### config.mk
export PLATFORM = asap7
export DESIGN_NAME = vedic_mul8_seq_ctrl
export DESIGN_NICKNAME = d
export VERILOG_FILES = /design/src/rtl/vedic_pkg.sv /design/src/rtl/vedic_4x4_mul.sv /design/src/rtl/vedic_mul8_seq_ctrl.sv
export SDC_FILE = /design/constraint.sdc
export NUM_CORES = 1
export LEC_CHECK = 0
export ABC_AREA = 0
export BUFFER_PORTS_ARGS = -buffer_cell BUFx2_ASAP7_75t_R
export CAP_MARGIN = 20
export CORE_MARGIN = 1.5
export CORE_UTILIZATION = 40
export CORNER = BC
export CTS_CLUSTER_DIAMETER = 30
export DETAILED_ROUTE_END_ITERATION = 10
export PLACE_DENSITY_LB_ADDON = 0.25
export SLEW_MARGIN = 20
export SYNTH_ARGS = -nofsm -noshare
export SYNTH_HDL_FRONTEND = slang
export SYNTH_SLANG_ARGS = --single-unit
### constraint.sdc
# times in ps, capacitances in fF
create_clock -name clk -period 710 [get_ports clk]
set_input_delay 142 -clock clk [delete_from_list [all_inputs] [get_ports clk]]
set_output_delay 142 -clock clk [all_outputs]
set_load 10 [all_outputs]
### src/rtl/vedic_pkg.sv
// Shared definitions for the sequential 8x8 Vedic multiplier controller.
// Provides the controller state encoding, the pipeline phase encoding used
// when the partial product is registered, the datapath widths, and the
// step-successor helper for the MULk states.
package vedic_pkg;

   localparam int NIB_W  = 4;
   localparam int OP_W   = 8;
   localparam int PROD_W = 16;

   typedef enum logic [2:0] {
      IDLE = 3'd0,
      MUL0 = 3'd1,
      MUL1 = 3'd2,
      MUL2 = 3'd3,
      MUL3 = 3'd4,
      DONE = 3'd5
   } vmul_state_e;

   // With a registered partial product every MULk spends one cycle in
   // PH_MUL (capture pp) and one in PH_WAIT (accumulate it).
   typedef enum logic {
      PH_MUL  = 1'b0,
      PH_WAIT = 1'b1
   } vmul_phase_e;

   // Successor of a multiply step; MUL3 completes the product.
   function automatic vmul_state_e next_mul_state(input vmul_state_e cur);
      vmul_state_e nxt;
      case (cur)
         MUL0:    nxt = MUL1;
         MUL1:    nxt = MUL2;
         MUL2:    nxt = MUL3;
         MUL3:    nxt = DONE;
         default: nxt = IDLE;
      endcase
      return nxt;
   endfunction

endpackage

### src/rtl/vedic_4x4_mul.sv
// Combinational 4x4 unsigned Vedic (Urdhva Tiryagbhyam) multiplier.
// Built from four 2x2 Vedic blocks whose results are summed with their
// nibble-position weights.
// Ports:
//   x    in  4  operand
//   y    in  4  operand
//   prod out 8  x*y
module vedic_4x4_mul
   import vedic_pkg::*;
(
   input  logic [NIB_W-1:0]   x,
   input  logic [NIB_W-1:0]   y,
   output logic [2*NIB_W-1:0] prod
);

   // 2x2 Vedic cell: vertical and crosswise products with a half-adder chain.
   function automatic logic [3:0] vedic_2x2(input logic [1:0] u, input logic [1:0] v);
      logic       c;
      logic [3:0] r;
      r[0] = u[0] & v[0];
      r[1] = (u[1] & v[0]) ^ (u[0] & v[1]);
      c    = (u[1] & v[0]) & (u[0] & v[1]);
      r[2] = (u[1] & v[1]) ^ c;
      r[3] = (u[1] & v[1]) & c;
      return r;
   endfunction

   logic [3:0] q_ll_s;
   logic [3:0] q_hl_s;
   logic [3:0] q_lh_s;
   logic [3:0] q_hh_s;

   // Four 2x2 cross-products and their weighted sum.
   always_comb begin
      q_ll_s = vedic_2x2(x[1:0], y[1:0]);
      q_hl_s = vedic_2x2(x[3:2], y[1:0]);
      q_lh_s = vedic_2x2(x[1:0], y[3:2]);
      q_hh_s = vedic_2x2(x[3:2], y[3:2]);
      prod   = {4'h0, q_ll_s}
             + {2'b00, q_hl_s, 2'b00}
             + {2'b00, q_lh_s, 2'b00}
             + {q_hh_s, 4'h0};
   end

endmodule

### src/rtl/vedic_mul8_seq_ctrl.sv
// Area-reduced 8x8 unsigned multiplier: one shared 4x4 Vedic multiplier is
// stepped across the four nibble cross-products and accumulated into a
// 16-bit product. Valid/ready handshakes on operand and product sides.
// Ports:
//   clk, rst_n          clock, async active-low reset
//   flush               synchronous abort of the operation in flight
//   in_valid/in_ready   operand handshake, a and b unsigned 8-bit
//   out_valid/out_ready product handshake, p is 16-bit a*b
//   busy                operation in flight
// Parameter PP_REG=1 registers the 4x4 product before each add.
module vedic_mul8_seq_ctrl
   import vedic_pkg::*;
#(
   parameter bit PP_REG = 1'b0
) (
   input  logic              clk,
   input  logic              rst_n,
   input  logic              flush,
   input  logic              in_valid,
   output logic              in_ready,
   input  logic [OP_W-1:0]   a,
   input  logic [OP_W-1:0]   b,
   output logic              out_valid,
   input  logic              out_ready,
   output logic [PROD_W-1:0] p,
   output logic              busy
);

   vmul_state_e          state_r;
   vmul_state_e          state_nx_s;
   vmul_phase_e          phase_r;
   vmul_phase_e          phase_nx_s;
   logic [OP_W-1:0]      a_r;
   logic [OP_W-1:0]      b_r;
   logic [PROD_W-1:0]    acc_r;
   logic [OP_W-1:0]      pp_r;
   logic [PROD_W-1:0]    p_r;
   logic                 out_valid_r;
   logic                 busy_r;
   logic [NIB_W-1:0]     mul_x_s;
   logic [NIB_W-1:0]     mul_y_s;
   logic [OP_W-1:0]      pp_s;
   logic [OP_W-1:0]      pp_use_s;
   logic [PROD_W-1:0]    addend_s;
   logic [PROD_W-1:0]    acc_sum_s;
   logic                 in_mul_s;
   logic                 accept_s;
   logic                 step_add_s;
   logic                 out_valid_nx_s;
   logic                 busy_nx_s;

   assign in_ready  = !flush && ((state_r == IDLE) || ((state_r == DONE) && out_ready));
   assign accept_s  = in_valid && in_ready;
   assign in_mul_s  = (state_r == MUL0) || (state_r == MUL1) ||
                      (state_r == MUL2) || (state_r == MUL3);
   // An add happens at the end of the step; flush suppresses it.
   assign step_add_s = !flush && in_mul_s && (!PP_REG || (phase_r == PH_WAIT));
   assign pp_use_s   = PP_REG ? pp_r : pp_s;
   assign acc_sum_s  = acc_r + addend_s;

   assign out_valid = out_valid_r;
   assign busy      = busy_r;
   assign p         = p_r;

   vedic_4x4_mul u_mul (
      .x    (mul_x_s),
      .y    (mul_y_s),
      .prod (pp_s)
   );

   // Nibble operand select and partial-product weighting by step.
   always_comb begin
      mul_x_s  = 4'h0;
      mul_y_s  = 4'h0;
      addend_s = 16'h0000;
      case (state_r)
         MUL0: begin
            mul_x_s  = a_r[3:0];
            mul_y_s  = b_r[3:0];
            addend_s = {8'h00, pp_use_s};
         end
         MUL1: begin
            mul_x_s  = a_r[7:4];
            mul_y_s  = b_r[3:0];
            addend_s = {4'h0, pp_use_s, 4'h0};
         end
         MUL2: begin
            mul_x_s  = a_r[3:0];
            mul_y_s  = b_r[7:4];
            addend_s = {4'h0, pp_use_s, 4'h0};
         end
         MUL3: begin
            mul_x_s  = a_r[7:4];
            mul_y_s  = b_r[7:4];
            addend_s = {pp_use_s, 8'h00};
         end
         default: begin
            mul_x_s  = 4'h0;
            mul_y_s  = 4'h0;
            addend_s = 16'h0000;
         end
      endcase
   end

   // FSM state and phase register.
   always_ff @(posedge clk or negedge rst_n) begin
      if (!rst_n) begin
         state_r <= IDLE;
         phase_r <= PH_MUL;
      end else begin
         state_r <= state_nx_s;
         phase_r <= phase_nx_s;
      end
   end

   // FSM next-state logic.
   always_comb begin
      state_nx_s = state_r;
      phase_nx_s = PH_MUL;
      if (flush) begin
         state_nx_s = IDLE;
      end else begin
         case (state_r)
            IDLE: begin
               if (in_valid) state_nx_s = MUL0;
               else          state_nx_s = IDLE;
            end
            MUL0, MUL1, MUL2, MUL3: begin
               if (PP_REG && (phase_r == PH_MUL)) phase_nx_s = PH_WAIT;
               else                               state_nx_s = next_mul_state(state_r);
            end
            DONE: begin
               if (out_ready) state_nx_s = in_valid ? MUL0 : IDLE;
               else           state_nx_s = DONE;
            end
            default: state_nx_s = IDLE;
         endcase
      end
   end

   // FSM output decode, registered below so the outputs track the state.
   always_comb begin
      out_valid_nx_s = (state_nx_s == DONE);
      busy_nx_s      = (state_nx_s != IDLE);
   end

   // Operand latches, partial-product register and accumulator.
   always_ff @(posedge clk or negedge rst_n) begin
      if (!rst_n) begin
         a_r   <= 8'h00;
         b_r   <= 8'h00;
         pp_r  <= 8'h00;
         acc_r <= 16'h0000;
      end else begin
         if (accept_s) begin
            a_r <= a;
            b_r <= b;
         end
         if (phase_r == PH_MUL) pp_r <= pp_s;
         if (flush || accept_s) acc_r <= 16'h0000;
         else if (step_add_s)   acc_r <= acc_sum_s;
      end
   end

   // Registered outputs; p keeps its last value until a new product completes.
   always_ff @(posedge clk or negedge rst_n) begin
      if (!rst_n) begin
         out_valid_r <= 1'b0;
         busy_r      <= 1'b0;
         p_r         <= 16'h0000;
      end else begin
         out_valid_r <= out_valid_nx_s;
         busy_r      <= busy_nx_s;
         if (step_add_s && (state_r == MUL3)) p_r <= acc_sum_s;
      end
   end

endmodule
After elaboration in Yosys (flattened, before gate mapping)
Index checks and enable logic that the tools add are counted.

storage, ports and cells
  output and inout bits = 19
  register bits after elaboration = 53

operators by class
  add/subtract/negate cells = 4
  reductions and logical operators = 20
  bitwise logic cells = 32
  equal/unequal tests = 6
  muxes and demuxes = 10

operators by type and width
  operator                                                          number
  16-bit one-hot mux with 3 select lines                            1
  16-bit two-way mux                                                2
  1-bit AND                                                         24
  16-bit adder                                                      1
  4-bit one-hot mux with 2 select lines                             2
  3-bit one-hot mux with 4 select lines                             1
  2-bit OR reduction                                                5
  3-bit == test (second input constant)                             3
  3-bit one-hot mux with 3 select lines                             1
  8-bit by 6-bit adder with 8-bit output                            1
  8-bit adder                                                       1
  1-bit XOR                                                         8
  4-bit by 6-bit adder with 7-bit output                            1
  3-bit by 2-bit == test with 1-bit output (second input constant)  2
  3-bit two-way mux                                                 2
  1-bit logical AND                                                 5
  1-bit logical OR                                                  5
  4-bit OR reduction                                                1
  3-bit by 1-bit == test with 1-bit output (second input constant)  1
  3-bit logical NOT                                                 1
  3-bit nonzero test                                                1
  2-bit nonzero test                                                1
  1-bit logical NOT                                                 1
  1-bit two-way mux                                                 1

Longest topological paths before layout
Gate-level depths: netlist of run 1.

  word-level depth = 13
  mapped depth = 23
  mapped depth without buffers = 21

By module
From an unflattened synthesis of run 1, not the netlist that was laid out.

second synthesis, totals
  cell total of the unflattened synthesis = 534
  area total of the unflattened synthesis = 69.080 µm²

by module, submodules not included
  module               cells an instance  area an instance (µm²)  instances
  vedic_mul8_seq_ctrl  473                62.067                  1
  vedic_4x4_mul        61                 7.013                   1

Least setup slack after synthesis of run 1
No wires, ideal clock.

  path type = register -> register
  start point = register state_r[2]
  end point = register acc_r[12]
  setup slack = 118.4 ps
  stages on the path, launching flop included = 22
  clock period less this slack = 591.6 ps
  buffers on the path = 2
  library setup time = 15.7 ps
  arrival time = 576.0 ps
  cell sequence = DFFASRHQNx1 -> BUFx6f -> INVx6 -> BUFx12f -> OR4x1 -> AND3x1 -> OR2x2 -> OR4x1 -> FAx1 -> XOR2x2 -> FAx1 -> FAx1 -> FAx1 -> AOI22x1 -> INVx1 -> FAx1 -> MAJx2 -> MAJx2 -> OA31x2 -> OR2x2 -> XNOR2x2 -> OAI22x1

on the way
  cells in the longest elaborated chain, start to end = 13
  elaborated cells on any way between the ends = 62
  those cells by class = add/sub: 4; eq/ne: 5; mux: 5; bitwise: 32; reduce/logical: 16

ends and longest elaborated chain
  item                                                                    line                                                  RTL
  from (decl)                                                             vedic_mul8_seq_ctrl.sv:29                             vmul_state_e state_r;
  from (signal assigned)                                                  vedic_mul8_seq_ctrl.sv:111                            state_r <= state_nx_s;
  3-bit by 1-bit == test with 1-bit output, or another cell as far along  vedic_mul8_seq_ctrl.sv:54, vedic_mul8_seq_ctrl.sv:76
  2-bit OR reduction (no source line)                                     --
  4-bit one-hot mux with 2 select lines                                   vedic_mul8_seq_ctrl.sv:76                             case (state_r)
  1-bit AND                                                               vedic_4x4_mul.sv:21, vedic_4x4_mul.sv:22
  1-bit AND                                                               vedic_4x4_mul.sv:22                                   c = (u[1] & v[0]) & (u[0] & v[1]);
  1-bit XOR or 1-bit AND (tied branches)                                  vedic_4x4_mul.sv:23, vedic_4x4_mul.sv:24
  4-bit by 6-bit adder with 7-bit output                                  vedic_4x4_mul.sv:40                                   + {2'b00, q_hl_s, 2'b00}
  8-bit by 6-bit adder with 8-bit output                                  vedic_4x4_mul.sv:41                                   + {2'b00, q_lh_s, 2'b00}
  8-bit adder                                                             vedic_4x4_mul.sv:42                                   + {q_hh_s, 4'h0};
  16-bit one-hot mux with 3 select lines                                  vedic_mul8_seq_ctrl.sv:76
  16-bit adder                                                            vedic_mul8_seq_ctrl.sv:59                             assign acc_sum_s = acc_r + addend_s;
  16-bit two-way mux                                                      vedic_mul8_seq_ctrl.sv:161                            else if (step_add_s) acc_r <= acc_sum_s;
  16-bit two-way mux                                                      vedic_mul8_seq_ctrl.sv:160                            if (flush || accept_s) acc_r <= 16'h0000;
  to (signal assigned)                                                    vedic_mul8_seq_ctrl.sv:161
  to (decl)                                                               vedic_mul8_seq_ctrl.sv:35                             logic [PROD_W-1:0] acc_r;

Several ways; a longest one is shown, not always the timed one. The select of a mux whose other input is x is not followed.
A chain may end at the register's enable or synchronous reset.

Worst setup path in the final report of run 1
  start point = register state_r[0]
  end point = register acc_r[12]

Same word-level chain as after synthesis.

==> impl_metrics.tcl, run 1 <==
set metrics [dict create \
    cp_cell_sequence "NAND2x1 -> OR3x1 -> AND3x1 -> OR2x2 -> OR4x1 -> FAx1 -> XOR2x2 -> FAx1 -> FAx1 -> FAx1 -> AOI22x1 -> INVx1 -> FAx1 -> MAJx2 -> MAJx2 -> OA31x2 -> OR2x2 -> XNOR2x2 -> OAI22x1" \
    yosysTopAreaCell "DFFASRHQNx1_ASAP7_75t_R" \
    hold_viol 0 \
    placement.io_buffers 39 \
    max-cap-violations 0 \
    postSynthRegisterBits 53 \
    core_region_um2 143.7 \
    timing.final.max_slew_violations 0 \
    initial_core_utilization_pct 40.83 \
    synthXorXnorAreaFrac_pct 8.524 \
    critical_path.top_delay_family "adder cells" \
    synth_commonest_cells "DFFASRHQNx1_ASAP7_75t_R, INVx1_ASAP7_75t_R, NAND2x1_ASAP7_75t_R" \
    grt_first_pass_wirelength_um 1838 \
    worst_path_max_delay_cell "FAx1_ASAP7_75t_R" \
    synth_comb_area_leader "simple AND/OR/NAND/NOR gates" \
    finalSetupViolations 0 \
    area_growth_pct 11.98 \
    die_area_um2 228.3 \
    synth_adder_area_share_pct 5.939 \
    final.setup.tns_ps 0 \
    report.power.total_w 0.0004417 \
    tightestPinTransition_ps 215.4 \
    async_flop_share_pct 100.0 \
    final_critical_path_setup_slack_ps 57.05 \
    via_per_inst 6.772 \
    ctsHtreeMaxLevel 2 \
    detail_route.wirelength_um 1130 \
    routabilityCongestion 0.5489 \
    route.antenna.remaining_nets 0 \
    post_synthesis_compound_gate_area_fraction_pct 21.79 \
    max_clock_freq_ghz 1.532 \
    post_synth_and_or_nand_nor_area_fraction_pct 23.11 \
    die-width_um 15.11 \
    drt_first_pass_iters 4 \
    min-delay-path-class "reg2reg" \
    cp_common_cell "FAx1_ASAP7_75t_R" \
    startpoint_type "flop" \
    wire_per_inst_um 1.906 \
    cts_root_buffer "BUFx4_ASAP7_75t_R" \
    die-height_um 15.11 \
    synth.yosys.warnings 1 \
    dr_total_vias 4016 \
    hpwlAfterDp_um 907.2 \
    globalRouteTotalUtil_pct 6.117 \
    final.period_utilization_pct 91.96 \
    syn_inst 421 \
    largest_net_degree_at_the_start_of_global_routing 54 \
    crit_path_max_incr_delay_ps 78 \
    leakage_nw 36.23 \
    pwrdens_mw_per_mm2 6723 \
    numCtsBuffers 5 \
    fin_crit_ps 652.9 \
    worst_ep_required_time_ps 740 \
    ioPinCount 40 \
    criticalPathCategory "reg2reg" \
    outcome "finished, final reports clean" \
    synth_seq_area_share_pct 34.24 \
    utilization_after_layout_pct 45.72 \
    critical_path.n_buffers_inverters 1 \
    dr.first_iter.drc_count 118 \
    synth.most_common_cell "DFFASRHQNx1_ASAP7_75t_R" \
    post-cts-setup-buffers 0 \
    rsz0062_at_grt "false" \
    worst_ep_arrival_time_ps 683 \
    clk_transition_reported_paths_ps 21 \
    mappedNetlistArea_um2 58.67 \
    path_max_fanout 15 \
    cts_sinks 53 \
    num_antenna_cells 0 \
    synth_area_leaders "DFFASRHQNx1_ASAP7_75t_R, OA21x2_ASAP7_75t_R, XNOR2x2_ASAP7_75t_R, NAND2x1_ASAP7_75t_R, OR3x1_ASAP7_75t_R" \
    avgSynthCellArea_um2 0.1394 \
    yosysTopAreaCellShare_pct 34.24 \
    clockBufferDepth 2 \
    place_worst_setup_slack_ps 59.18 \
    grt_pass1_vias 3814 \
    vdd.ir_drop.worst_v 0.001316 \
    drcViolationCount 0 \
    slew_headroom_pct 32.69 \
    cts_tree "built" \
    final_layout_size_suffix_gt1_share_pct 35.84 \
    timing.clock.skew_ps 3.477 \
    finish.net_count 535 \
    worst_skew_pair.late_latency_ps 46 \
    post_cts.resized_instances 0 \
    ys_types 40 \
    rows 44 \
    ys_dominant_reg_cell "DFFASRHQNx1_ASAP7_75t_R" \
    globalRouteOverflowTotal 0 \
    critical_path.endpoint_type "flop" \
    ctsHoldBuffers 0 \
]
[logic make-up after synthesis]
| family | Yosys count |
|---|---|
| AND/OR/NAND/NOR | 147 |
| adder cells (fa/ha/maj) | 21 |
| AO/OA/AOI/OAI | 104 |
| XOR/XNOR | 31 |
| buffers and inverters | 64 |
| other | 1 |
| flip-flops | 53 |
[state kept, by name, summed over array words and instances (netlist names)]
signal	cells
state_r	3
a_r	8
out_valid	1
busy	1
acc_r	16
p	16
b_r	8
[layout by cell type, fill, tap and decap left out, drive strengths merged]
master,n
AND2,25
AND3,16
AND4,4
AND5,1
AO21,11
AO211,2
AO221,1
AO31,2
AO32,12
AOI21,5
AOI22,5
BUF,48
DFFASRHQN,53
FA,10
INV,48
MAJ,11
NAND2,38
NAND3,5
NOR2,8
NOR3,1
OA21,37
OA211,5
OA22,1
OA31,4
OA33,2
OAI21,5
OAI22,12
OR2,10
OR3,28
OR4,11
TIEHI,53
XNOR2,25
XOR2,6
[layout make-up]
class / instances / area (um2)
clock buffer: 7 / 0.6561
timing repair buffer: 41 / 3.018
inverter: 47 / 2.129
multi-input combinational: 303 / 34.83
tie: 53 / 2.318
clock inverter: 1 / 0.08748
fill: 788 / 78.00
tap: 88 / 2.566
sequential: 53 / 20.09
[per-stage QoR]
stage	hold WS (ps)	area [um2]	std cells
final	38.93	65.70	593
after global routing	41.24	65.70	593
after CTS	39.17	65.70	593
after detailed placement	38.98	64.95	585
after global placement	38.42	64.95	585
after floorplan	37.27	60.94	473
[worst paths after layout]
kind | slack [ps] | from | end | cells past startpoint
worst max-delay path | 57 | state_r[0] | acc_r[12] | 19
worst max register to register | 57 | state_r[0] | acc_r[12] | 19
worst min-delay path | 39 | acc_r[1] | acc_r[1] | 1
max in group asynchronous | 542 | rst_n | a_r[2] | 1
worst min register to register | 39 | acc_r[1] | acc_r[1] | 1
min in group asynchronous | 125 | rst_n | p[9] | 1
[report_power, final]
group	internal [W]	total [W]	switching, W
registers	0.000129	0.000150	0.0000213
clock network	0.0000215	0.0000572	0.0000357
logic	0.0000918	0.000234	0.000143
[per-layer routing]
metal | GRT usage, % | vias up | wire (um)
M3 | 13.12 | 191 | 593
M5 | 1.341 | 0 | 22
M1 | - | 1548 | -
M7 | 0 | - | 0
M4 | 1.691 | 31 | 75
M2 | 13.30 | 2246 | 439
M6 | 0 | 0 | 0
No activity file was read; power rests on OpenSTA's default activity.
==> run 2: changes to the inputs <==
--- a/config.mk
+++ b/config.mk
@@ -14,7 +14,7 @@
 export CTS_CLUSTER_DIAMETER = 30
 export DETAILED_ROUTE_END_ITERATION = 10
 export PLACE_DENSITY_LB_ADDON = 0.25
-export SLEW_MARGIN = 20
+export SLEW_MARGIN = 15
 export SYNTH_ARGS = -nofsm -noshare
 export SYNTH_HDL_FRONTEND = slang
 export SYNTH_SLANG_ARGS = --single-unit
==> constraint.sdc (replaced) <==
# times in ps, capacitances in fF
create_clock -name clk -period 680 [get_ports clk]
set_input_delay 136 -clock clk [delete_from_list [all_inputs] [get_ports clk]]
set_output_delay 136 -clock clk [all_outputs]
set_load 10 [all_outputs]
==> run 2 against run 1 <==
Against the previous run: via count is 2.8% higher; total power rose by 6.6%; clock power is 20% higher; sequential power grew 5%; first-iteration DRC count fell by 16%; wire length is 1.3% higher; clock skew increased by 0.20 ps; maximum frequency rose by 0.40%; global-route usage rose by 0.096 points; setup slack got worse by 27 ps; utilization increased by 0.25 points; cell count unchanged.
==> impl_metrics.tcl, run 2 (synthesis results as in run 1) <==
set metrics [dict create \
    outcome "finished, final reports clean" \
    clk_transition_reported_paths_ps 23 \
    grt_pass1_vias 3761 \
    dr.first_iter.drc_count 99 \
    hpwlAfterDp_um 902 \
    placement.io_buffers 39 \
    post-route-cell-area_um2 66.06 \
    rows 44 \
    cts_root_buffer "BUFx4_ASAP7_75t_R" \
    pwrdens_mw_per_mm2 7125 \
    globalRouteTotalUtil_pct 6.213 \
    max_clock_freq_ghz 1.538 \
    final.period_utilization_pct 95.64 \
    path_max_fanout 15 \
    finish.net_count 535 \
    ctsHoldBuffers 0 \
    route.antenna.remaining_nets 0 \
    drcViolationCount 0 \
    via_per_inst 6.961 \
    clockBufferDepth 2 \
    holdCritStartpoint "acc_r[1]" \
    critical_path.endpoint_type "flop" \
    post_cts.resized_instances 0 \
    drt_first_pass_iters 4 \
    final_layout_size_suffix_gt1_share_pct 35.84 \
    fin_crit_ps 650.3 \
    numCtsBuffers 5 \
    core_region_um2 143.7 \
    rsz0062_at_grt "false" \
    dr_total_vias 4128 \
    die-width_um 15.11 \
    post-cts-setup-buffers 0 \
    cts_sinks 53 \
    globalRouteOverflowTotal 0 \
    startpoint_type "flop" \
    layout.cells.non_filler 593 \
    ioPinCount 40 \
    crit_start "state_r[0]" \
    rr_startpoint "state_r[0]" \
    criticalPathCategory "reg2reg" \
    largest_net_degree_at_the_start_of_global_routing 54 \
    postPlaceCellArea_um2 64.95 \
    wire_per_inst_um 1.931 \
    max-cap-violations 0 \
    fillers 751 \
    holdWs_ps 38.84 \
    min-delay-path-class "reg2reg" \
    timing.final.max_slew_violations 0 \
    hold_viol 0 \
    worst_ep_arrival_time_ps 685 \
    final.setup.tns_ps 0 \
    timing.clock.skew_ps 3.682 \
    most_used_cells_in_the_layout_excluding_fill_and_tap_cells "DFFASRHQNx1_ASAP7_75t_R, TIEHIx1_ASAP7_75t_R, INVx1_ASAP7_75t_R" \
    grt_first_pass_wirelength_um 1849 \
    vdd.ir_drop.worst_v 0.001728 \
    finalSetupViolations 0 \
    numPlacedInstances 585 \
    die-height_um 15.11 \
    area_growth_pct 12.60 \
    ctsHtreeMaxLevel 2 \
    routabilityCongestion 0.5514 \
    leakage_nw 36.36 \
    tightestPinTransition_ps 218.6 \
    worst_ep_required_time_ps 714 \
    slew_headroom_pct 31.69 \
    worst_skew_pair.late_latency_ps 47 \
    die_area_um2 228.3 \
    report.power.total_w 0.0004707 \
    cts_tree "built" \
    detail_route.wirelength_um 1145 \
    num_antenna_cells 0 \
    initial_core_utilization_pct 40.83 \
]
## run 2: changes by cell type in the layout (fill, tap and decap cells not counted), sizes merged
| cell | previous run | this run |
|---|---|---|
| BUF | 48 | 47 |
| CKINVDC | 0 | 1 |
## run 2: per-stage QoR
step	setup WS (ps)	utilization [%]
finish	29.68	45.97
global route	14.28	45.97
CTS	37.18	45.97
floorplan	88.39	-
global placement	50.80	45.20
detailed placement	41.60	45.20
## run 2: worst max-delay path, cell delays in order (launching register included)
cell                     delay (ps)
DFFASRHQNx1_ASAP7_75t_R          79
NAND2x1_ASAP7_75t_R              38
OR3x1_ASAP7_75t_R                33
AND3x1_ASAP7_75t_R               20
OR2x2_ASAP7_75t_R                21
OR4x1_ASAP7_75t_R                30
FAx1_ASAP7_75t_R                 56
XOR2x2_ASAP7_75t_R               37
AND2x2_ASAP7_75t_R               18
FAx1_ASAP7_75t_R                 68
INVx1_ASAP7_75t_R                14
AO32x1_ASAP7_75t_R               25
FAx1_ASAP7_75t_R                 22
INVx1_ASAP7_75t_R                15
FAx1_ASAP7_75t_R                 23
MAJx2_ASAP7_75t_R                28
MAJx2_ASAP7_75t_R                23
OA31x2_ASAP7_75t_R               20
OAI22x1_ASAP7_75t_R              19
AND3x1_ASAP7_75t_R               24
OA31x2_ASAP7_75t_R               19
## run 2: cell type report
class	count	area, um2	share of cell area (%)
Timing Repair Buffer	41	3.018	4.569
Tie cell	53	2.318	3.509
Clock buffer	6	0.6853	1.037
Clock inverter	2	0.4228	0.6400
Sequential cell	53	20.09	30.41
Inverter	47	2.129	3.222
Multi-Input combinational cell	303	34.83	52.73
Tap cell	88	2.566	3.884
## run 2: final timing paths
path / endpoint / slack (ps) / cells after the start
worst max-delay path: p[14] / 30 / 20
min in group asynchronous: p[8] / 117 / 1
max in group asynchronous: b_r[5] / 516 / 1
worst min register to register: acc_r[1] / 39 / 1
worst max register to register: p[14] / 30 / 20
worst min-delay path: acc_r[1] / 39 / 1
## run 2: per-layer routing
| metal | share of wire (%) | track usage [%] | wire (um) | vias to the layer above |
|---|---|---|---|---|
| M1 | - | - | - | 1551 |
| M6 | 0 | 0 | 0 | 0 |
| M5 | 1.9 | 1.287 | 22 | 0 |
| M2 | 39 | 13.60 | 447 | 2362 |
| M4 | 7.2 | 2.053 | 82 | 25 |
| M7 | 0 | 0 | 0 | - |
| M3 | 52 | 13.05 | 594 | 190 |
## run 2: report_power, final
part | total, W | internal (W) | switching (W)
Combinational | 0.000245 | 0.0000957 | 0.000150
Clock | 0.0000688 | 0.0000271 | 0.0000417
Sequential | 0.000157 | 0.000135 | 0.0000220
Total | 0.000471 | 0.000257 | 0.000213
==> run 3: changes to the inputs <==
--- a/config.mk
+++ b/config.mk
@@ -11,6 +11,7 @@
 export CORE_MARGIN = 1.5
 export CORE_UTILIZATION = 40
 export CORNER = BC
+export CTS_BUF_LIST = BUFx16f_ASAP7_75t_R
 export CTS_CLUSTER_DIAMETER = 30
 export DETAILED_ROUTE_END_ITERATION = 10
 export PLACE_DENSITY_LB_ADDON = 0.25
==> run 3 against run 2 <==
Against the previous run: maximum frequency barely moved; cell count did not move; highest routed layer unchanged; sequential share of layout area fell by 0.44 points; wire length barely moved; critical path type unchanged.
==> impl_metrics.tcl, run 3 (synthesis results as in run 1) <==
set metrics [dict create \
    area_growth_pct 14.26 \
    pwrdens_mw_per_mm2 7784 \
    dr.first_iter.drc_count 114 \
    route.antenna.remaining_nets 0 \
    timing.reg2reg.worst_path_depth 20 \
    worst_ep_arrival_time_ps 669 \
    rows 44 \
    globalRouteTotalUtil_pct 6.234 \
    grt_first_pass_wirelength_um 1848 \
    clk_transition_reported_paths_ps 12 \
    slew_headroom_pct 31.93 \
    numCtsBuffers 5 \
    post_cts.resized_instances 0 \
    r2r_slack_ps 30 \
    cts_sinks 53 \
    final_layout_size_suffix_gt1_share_pct 35.84 \
    outcome "finished, final reports clean" \
    cts_root_buffer "BUFx16f_ASAP7_75t_R" \
    routabilityCongestion 0.5514 \
    num_antenna_cells 0 \
    most_used_cells_in_the_layout_excluding_fill_and_tap_cells "DFFASRHQNx1_ASAP7_75t_R, TIEHIx1_ASAP7_75t_R, INVx1_ASAP7_75t_R" \
    leakage_nw 37.50 \
    globalRouteOverflowTotal 0 \
    drt_first_pass_iters 3 \
    fin_crit_ps 650.0 \
    final.setup.tns_ps 0 \
    hold_path_depth 1 \
    rr_startpoint "state_r[0]" \
    ioPinCount 40 \
    hpwlAfterDp_um 902 \
    finish.net_count 535 \
    rsz0062_at_grt "false" \
    timing.clock.skew_ps 3.582 \
    dr_total_vias 4118 \
    r2r_end "p[14]" \
    area_used_by_multi_input_combinational_logic_um2 34.83 \
    largest_net_degree_at_the_start_of_global_routing 54 \
    final.period_utilization_pct 95.59 \
    hold_viol 0 \
    vdd.ir_drop.worst_v 0.002029 \
    finalSetupViolations 0 \
    fillers 752 \
    wire_per_inst_um 1.929 \
    max_clock_freq_ghz 1.539 \
    critical_path.endpoint_type "flop" \
    timing.final.max_slew_violations 0 \
    min-delay-path-class "reg2reg" \
    grt_pass1_vias 3756 \
    via_per_inst 6.944 \
    path_max_fanout 15 \
    core_region_um2 143.7 \
    die-height_um 15.11 \
    tightestPinTransition_ps 217.8 \
    detail_route.wirelength_um 1144 \
    seq_area_um2 20.09 \
    ctsHoldBuffers 0 \
    clockBufferDepth 2 \
    initial_core_utilization_pct 40.83 \
    drcViolationCount 0 \
    placement.io_buffers 39 \
    die-width_um 15.11 \
    holdWs_ps 38.91 \
    place_worst_setup_slack_ps 41.60 \
    worst_skew_pair.late_latency_ps 35 \
    worst_hold_path.endpoint "acc_r[1]" \
    die_area_um2 228.3 \
    post-cts-setup-buffers 0 \
    holdCritStartpoint "acc_r[1]" \
    cts_tree "built" \
    max-cap-violations 0 \
    criticalPathCategory "reg2reg" \
    startpoint_type "flop" \
    ctsHtreeMaxLevel 2 \
    worst_ep_required_time_ps 699 \
    final_critical_path_setup_slack_ps 30.02 \
]
run 3: cell count changes in the layout (fill, tap and decap cells not counted):
| cell | previous run | this run |
|---|---|---|
| BUFx16f_ASAP7_75t_R | 0 | 5 |
| INVx2_ASAP7_75t_R | 0 | 1 |
| BUFx8_ASAP7_75t_R | 1 | 0 |
| BUFx4_ASAP7_75t_R | 5 | 0 |
run 3: area by class of cell:
class / instances / share of cell area [%]
Tie cell: 53 / 3.458
Clock buffer: 5 / 2.392
Multi-Input combinational cell: 303 / 51.96
Sequential cell: 53 / 29.97
Inverter: 47 / 3.175
Clock inverter: 3 / 0.7177
Timing Repair Buffer: 41 / 4.502
Tap cell: 88 / 3.828
run 3: how the worst max path moves through the flow:
| stage | start | end | slack [ps] | cells past startpoint |
|---|---|---|---|---|
| 2_1_floorplan | state_r[2] | acc_r[12] | 88 | 21 |
| 5_1_grt | state_r[0] | p[14] | 16 | 20 |
| 6_report | state_r[0] | p[14] | 30 | 20 |
| 4_1_cts | state_r[0] | p[14] | 38 | 20 |
| 3_5_place_dp | state_r[0] | p[14] | 42 | 20 |
| 3_3_place_gp | state_r[0] | p[14] | 51 | 20 |
run 3: per-stage QoR:
stage | std cells | util (%) | cell area, um2 | power, W
after global placement | 585 | 45.20 | 64.95 | 0.0004040
after floorplan | 473 | - | 60.94 | 0.0003672
final | 593 | 46.65 | 67.04 | 0.0005218
after detailed placement | 585 | 45.20 | 64.95 | 0.0004054
after global routing | 593 | 46.65 | 67.04 | 0.0005389
after CTS | 593 | 46.65 | 67.04 | 0.0005254
run 3: power breakdown:
part,switching [W],internal (W),leakage (nW)
Combinational,0.000149,0.0000957,29.7
Sequential,0.0000220,0.000136,5.92
Clock,0.0000489,0.0000701,1.83
Total,0.000220,0.000301,37.5
run 3: per-layer routing:
metal	GRT usage, %	part of all wire (%)	routed length, um	up-vias
M1	-	-	-	1551
M2	13.64	39	448	2367
M3	12.99	52	595	173
M4	2.053	6.6	75	27
M5	1.448	2.1	24	0
M6	0	0	0	0
M7	0	0	0	-
run 3: critical path: stages, from the launching register on:
cell	delay, ps
DFFASRHQNx1_ASAP7_75t_R	76
NAND2x1_ASAP7_75t_R	37
OR3x1_ASAP7_75t_R	33
AND3x1_ASAP7_75t_R	20
OR2x2_ASAP7_75t_R	20
OR4x1_ASAP7_75t_R	30
FAx1_ASAP7_75t_R	56
XOR2x2_ASAP7_75t_R	37
AND2x2_ASAP7_75t_R	18
FAx1_ASAP7_75t_R	69
INVx1_ASAP7_75t_R	14
AO32x1_ASAP7_75t_R	25
FAx1_ASAP7_75t_R	22
INVx1_ASAP7_75t_R	15
FAx1_ASAP7_75t_R	23
MAJx2_ASAP7_75t_R	28
MAJx2_ASAP7_75t_R	23
OA31x2_ASAP7_75t_R	20
OAI22x1_ASAP7_75t_R	19
AND3x1_ASAP7_75t_R	24
OA31x2_ASAP7_75t_R	19
